$ cat config.mk
export PLATFORM = ihp-sg13g2
export DESIGN_NAME = xbus_arbiter
export DESIGN_NICKNAME = d
export VERILOG_FILES = /design/src/rtl/xbus_arbiter.sv
export SDC_FILE = /design/constraint.sdc
export NUM_CORES = 1
export LEC_CHECK = 0
export BUFFER_PORTS_ARGS = -buffer_cell sg13g2_buf_4
export CAP_MARGIN = 20
export CORE_MARGIN = 20
export CORE_UTILIZATION = 45
export CTS_CLUSTER_DIAMETER = 50
export CTS_CLUSTER_SIZE = 7
export DETAILED_ROUTE_END_ITERATION = 16
export MAX_ROUTING_LAYER = Metal4
export PLACE_DENSITY = 0.83
export SYNTH_ARGS = -nofsm -noshare
export SYNTH_HDL_FRONTEND = slang
export SYNTH_SLANG_ARGS = --single-unit
$ cat constraint.sdc
create_clock -name clk -period 1.9 [get_ports clk]
set_clock_uncertainty 0.1 [all_clocks]
set_input_delay 0.38 -clock clk [delete_from_list [all_inputs] [get_ports clk]]
set_output_delay 0.38 -clock clk [all_outputs]
set_load 0.01 [all_outputs]
$ cat src/rtl/xbus_arbiter.sv
// Two-master arbiter and transaction sequencer for the shared decoded data bus.
// Round-robin on contention; each access ends by slave ready, decoder trap or timeout.
module xbus_arbiter #(
    parameter int ADDR_W  = 32,
    parameter int DATA_W  = 32,
    parameter int TIMEOUT = 256
) (
    input  logic              clk,
    input  logic              rst,
    input  logic              m0_req,
    input  logic [ADDR_W-1:0] m0_addr,
    input  logic              m0_we,
    input  logic [DATA_W-1:0] m0_wdata,
    output logic [DATA_W-1:0] m0_rdata,
    output logic              m0_ack,
    output logic              m0_err,
    input  logic              m1_req,
    input  logic [ADDR_W-1:0] m1_addr,
    input  logic              m1_we,
    input  logic [DATA_W-1:0] m1_wdata,
    output logic [DATA_W-1:0] m1_rdata,
    output logic              m1_ack,
    output logic              m1_err,
    output logic              bus_sel,
    output logic [ADDR_W-1:0] bus_addr,
    output logic              bus_we,
    output logic [DATA_W-1:0] bus_wdata,
    input  logic [DATA_W-1:0] bus_rdata,
    input  logic              bus_ready,
    input  logic              bus_trap,
    output logic              grant
);

    localparam int CNT_W = (TIMEOUT > 2) ? $clog2(TIMEOUT) : 1;
    localparam logic [CNT_W-1:0] CNT_LAST = CNT_W'(TIMEOUT - 1);
    localparam logic [CNT_W-1:0] CNT_MAX  = {CNT_W{1'b1}};

    typedef enum logic [1:0] {
        ST_IDLE   = 2'd0,
        ST_ACCESS = 2'd1,
        ST_DONE   = 2'd2
    } state_t;

    state_t            state_r;
    logic              rr_r;
    logic [CNT_W-1:0]  cnt_r;
    logic              grant_r;
    logic              bus_sel_r;
    logic [ADDR_W-1:0] bus_addr_r;
    logic              bus_we_r;
    logic [DATA_W-1:0] bus_wdata_r;
    logic              m0_ack_r, m0_err_r, m1_ack_r, m1_err_r;
    logic [DATA_W-1:0] m0_rdata_r, m1_rdata_r;

    logic              any_req_s;
    logic              pick_s;
    logic [ADDR_W-1:0] pick_addr_s;
    logic              pick_we_s;
    logic [DATA_W-1:0] pick_wdata_s;
    logic              done_s;
    logic              err_s;
    logic [DATA_W-1:0] rdata_s;

    // Arbitration: a lone requester wins, a tie goes to the round-robin pointer.
    always_comb begin
        any_req_s = m0_req | m1_req;
        if (m0_req && m1_req) begin
            pick_s = rr_r;
        end else if (m1_req) begin
            pick_s = 1'b1;
        end else begin
            pick_s = 1'b0;
        end
        if (pick_s) begin
            pick_addr_s  = m1_addr;
            pick_we_s    = m1_we;
            pick_wdata_s = m1_wdata;
        end else begin
            pick_addr_s  = m0_addr;
            pick_we_s    = m0_we;
            pick_wdata_s = m0_wdata;
        end
    end

    // Completion decode: trap beats ready, and anything without ready is an error.
    always_comb begin
        done_s = bus_trap | bus_ready | (cnt_r == CNT_LAST);
        err_s  = bus_trap | ~bus_ready;
        if (err_s || bus_we_r) begin
            rdata_s = {DATA_W{1'b0}};
        end else begin
            rdata_s = bus_rdata;
        end
    end

    // Sequencer FSM with all bus and master outputs registered.
    always_ff @(posedge clk or negedge rst) begin
        if (!rst) begin
            state_r     <= ST_IDLE;
            rr_r        <= 1'b0;
            cnt_r       <= {CNT_W{1'b0}};
            grant_r     <= 1'b0;
            bus_sel_r   <= 1'b0;
            bus_addr_r  <= {ADDR_W{1'b0}};
            bus_we_r    <= 1'b0;
            bus_wdata_r <= {DATA_W{1'b0}};
            m0_ack_r    <= 1'b0;
            m0_err_r    <= 1'b0;
            m0_rdata_r  <= {DATA_W{1'b0}};
            m1_ack_r    <= 1'b0;
            m1_err_r    <= 1'b0;
            m1_rdata_r  <= {DATA_W{1'b0}};
        end else begin
            case (state_r)
                ST_IDLE: begin
                    if (any_req_s) begin
                        grant_r     <= pick_s;
                        bus_sel_r   <= 1'b1;
                        bus_addr_r  <= pick_addr_s;
                        bus_we_r    <= pick_we_s;
                        bus_wdata_r <= pick_wdata_s;
                        cnt_r       <= {CNT_W{1'b0}};
                        state_r     <= ST_ACCESS;
                    end
                end
                ST_ACCESS: begin
                    if (cnt_r != CNT_MAX) begin
                        cnt_r <= cnt_r + {{(CNT_W-1){1'b0}}, 1'b1};
                    end
                    if (done_s) begin
                        bus_sel_r <= 1'b0;
                        state_r   <= ST_DONE;
                        if (grant_r) begin
                            m1_ack_r   <= 1'b1;
                            m1_err_r   <= err_s;
                            m1_rdata_r <= rdata_s;
                        end else begin
                            m0_ack_r   <= 1'b1;
                            m0_err_r   <= err_s;
                            m0_rdata_r <= rdata_s;
                        end
                    end
                end
                ST_DONE: begin
                    m0_ack_r   <= 1'b0;
                    m0_err_r   <= 1'b0;
                    m0_rdata_r <= {DATA_W{1'b0}};
                    m1_ack_r   <= 1'b0;
                    m1_err_r   <= 1'b0;
                    m1_rdata_r <= {DATA_W{1'b0}};
                    rr_r       <= ~grant_r;
                    state_r    <= ST_IDLE;
                end
                default: begin
                    bus_sel_r <= 1'b0;
                    state_r   <= ST_IDLE;
                end
            endcase
        end
    end

    assign grant     = grant_r;
    assign bus_sel   = bus_sel_r;
    assign bus_addr  = bus_addr_r;
    assign bus_we    = bus_we_r;
    assign bus_wdata = bus_wdata_r;
    assign m0_ack    = m0_ack_r;
    assign m0_err    = m0_err_r;
    assign m0_rdata  = m0_rdata_r;
    assign m1_ack    = m1_ack_r;
    assign m1_err    = m1_err_r;
    assign m1_rdata  = m1_rdata_r;

endmodule

==> impl_metrics.json <==
{
  "status": "finished, violations left",
  "violations": "fanout limit",
  "syn_nets": 848,
  "final_util": 0.664,
  "cts_hold_buf": 0,
  "insertion_delay_ps": 370,
  "crit_top_cell": "buf_1",
  "cpPeakStageDelay_ps": 250,
  "slowest_stage": "nand4_1",
  "ys_seq_elements": 146,
  "hp-start": "bus_trap",
  "reg2reg_depth": 7,
  "worst_setup_path_start_kind": "register",
  "drive_above_1_share": 0.342,
  "overflow": 0,
  "post-route-min-period_ps": 1560,
  "syn_inst": 680,
  "min_to": "state_r[0]",
  "yosysWarnings": 1,
  "synth.area.top_cells": "dfrbpq_1 (51%), mux2_1 (17%), a221oi_1 (6.7%), and3_1 (5.8%), or2_1 (4.4%)",
  "dieArea_sq_mm": 0.0466,
  "cp_data_arrival_time_ps": 1710,
  "wl_per_cell_microns": 32.3,
  "core_region_area_sq_mm": 0.0299,
  "std_cell_rows": 45,
  "grt_pass1_vias": 6855,
  "io_pins": 303,
  "antennaDiodeCount": 0,
  "tightestPinTransition_ps": 383,
  "avgSynthCellArea_sq_um": 20.5,
  "place.gp.congestion": 0.696,
  "wl_metal2_microns": 20700,
  "grt_pass1_wl_microns": 52600,
  "clockBufferDepth": 3,
  "die_h_microns": 216,
  "hold_viol_final": 0,
  "initial_utilization": 0.466,
  "grt_use_total": 0.139,
  "min_path_type": "input pin to register",
  "fin_setup_tns_ps": 0,
  "worstPathMaxFanout": 7,
  "yosys.area.top_type": "dfrbpq_1",
  "clkSinkCount": 146,
  "drc_errors": 0,
  "min_period_over_period": 0.820,
  "cap_viol_max_count": 0,
  "tap_cells": 0,
  "cts_buffers": 49,
  "whs_path_depth": 3,
  "antenna_found_initial": 0,
  "postCtsResizedCells": 0,
  "vias": 6519,
  "clk_pin_slew_worst_paths_ps": 20,
  "metal3_length_microns": 13700,
  "ys_types": 28,
  "crit_required_ps": 2050,
  "cts-root-buf": "buf_8",
  "r2r_end": "m1_rdata[17]",
  "syn2layout_area_growth_pct": 42.5,
  "cts_tree": "done",
  "wl_microns": 35400,
  "rsz0062_at_grt": "no",
  "final-max-slew-violation-count": 0,
  "synth_area_sq_mm": 0.0139,
  "worstReg2RegStart": "cnt_r[0]",
  "synth_top_cell_area_share": 0.513,
  "ys_seq_area_frac": 0.513,
  "io_buffers": 302,
  "endpoint_kind": "register",
  "top_layer": "Metal4",
  "p_leak_nw": 822,
  "drv_fanout": 1,
  "nets": 1253,
  "cts_setup_buffers": 0,
  "dr_wl_metal4_microns": 1010,
  "crit_type": "register to register",
  "drt_iter0_markers": 402,
  "max_freq_mhz": 642,
  "dieWidth_microns": 216,
  "ant_nets": 0,
  "r2r_slack_ps": 340,
  "htreeDepth": 5,
  "vdd_ir_drop_max_mv": 8.37,
  "powerDensity_mw_per_mm2": 713,
  "hpwlAfterDp_microns": 28600,
  "crit_chain": "nand4_1, o21ai_1, buf_2, buf_1, buf_1, a221oi_1, or2_1",
  "slew_headroom": 0.847,
  "grt_max_degree": 17,
  "via_per_inst": 5.94,
  "first_pass_iters": 4,
  "setup_viol": 0
}
==> sequential cells by signal (all words and copies together) (netlist names), 2 cells and up <==
| name | count |
|---|---|
| bus_addr | 32 |
| bus_wdata | 32 |
| m0_rdata | 32 |
| m1_rdata | 32 |
| cnt_r | 8 |
| state_r | 2 |
==> cells in the final DEF, fill, tap and decap left out <==
| cell type | Yosys | final |
|---|---|---|
| nand2b_2 | 1 | 1 |
| nor2b_2 | 1 | 1 |
| buf_2 | 21 | 13 |
| inv_2 | 1 | 1 |
| a21o_1 | 2 | 2 |
| nor2_1 | 7 | 7 |
| or2_1 | 67 | 67 |
| nor3_1 | 4 | 4 |
| buf_16 | 3 | 16 |
| buf_1 | 15 | 98 |
| o21ai_1 | 16 | 16 |
| and2_1 | 5 | 5 |
| and3_1 | 64 | 64 |
| inv_1 | 73 | 87 |
| a22oi_1 | 4 | 4 |
| a21oi_1 | 6 | 6 |
| dfrbpq_1 | 146 | 146 |
| nand4_1 | 2 | 2 |
| nand2_1 | 8 | 8 |
| a221oi_1 | 64 | 64 |
| or3_1 | 2 | 2 |
| nor2_2 | 2 | 2 |
| mux2_1 | 133 | 133 |
| nand2b_1 | 1 | 1 |
| buf_8 | 19 | 36 |
| and4_1 | 2 | 2 |
| nand3_1 | 4 | 4 |
| buf_4 | 7 | 305 |
==> worst max-delay path, delay by kind of cell (launching register included) <==
| family | cells | cell delay (ps) |
|---|---|---|
| buffers and inverters | 3 | 470 |
| flip-flops | 1 | 230 |
| AND/OR/NAND/NOR | 2 | 370 |
| AO/OA/AOI/OAI | 2 | 270 |
==> worst max path at each step <==
stage               startpoint       endpoint  slack (ps)  depth (start not counted)
finish                cnt_r[0]   m1_rdata[17]         340                          7
global placement        m0_req  bus_wdata[15]         340                          8
floorplan               m0_req   bus_addr[11]         570                          7
CTS                   cnt_r[0]   m0_rdata[12]         370                          6
detailed placement      m0_req   bus_wdata[0]         320                          8
global route          cnt_r[0]   m1_rdata[17]         230                          7
==> layout make-up <==
class	count	area, sq um
clock inverters	14	76.2
flip-flops and latches	146	7150
clock buffers	49	1500
inverters	74	405
fillers	1363	10000
multi-input cells	395	5390
repair buffers	419	5330
==> synthesized netlist by cell type (all sizes together) <==
cell type and n:
or2 67, or3 2, inv 74, nand2b 2, o21ai 16, and2 5
a221oi 64, a21oi 6, nand2 8, a21o 2, mux2 133, nor2 9
a22oi 4, and4 2, and3 64, dfrbpq 146, nor2b 1, buf 65
nor3 4, nand3 4, nand4 2
==> per-layer routing <==
metal,up-vias,global-route usage
Metal1,3340,-
Metal2,3014,0.279
Metal3,165,0.136
Metal4,0,0.00354
Metal5,-,-
==> per-stage QoR <==
step	hold WS [ps]	std cells	total power, mW	cell area [sq um]	worst slack [ps]
finish	143	1097	14.2	19900	342
global route	133	1097	14.8	19900	227
CTS	126	1097	14.3	19900	366
detailed placement	192	1034	10.6	18300	322
global placement	174	1034	10.5	18300	339
floorplan	164	680	8.54	13900	567
==> cells by family after synthesis <==
logic type	share of synthesized area
AND/OR/NAND/NOR	0.128
flip-flops	0.513
buffers and inverters	0.0997
multiplexers	0.173
AO/OA/AOI/OAI	0.0859
==> power by group <==
part	total, mW	internal, mW	switching [mW]
Sequential	6.28	5.79	0.491
Combinational	4.29	2.40	1.89
Clock	3.59	2.52	1.07
Power figures use the tool's default switching activity.
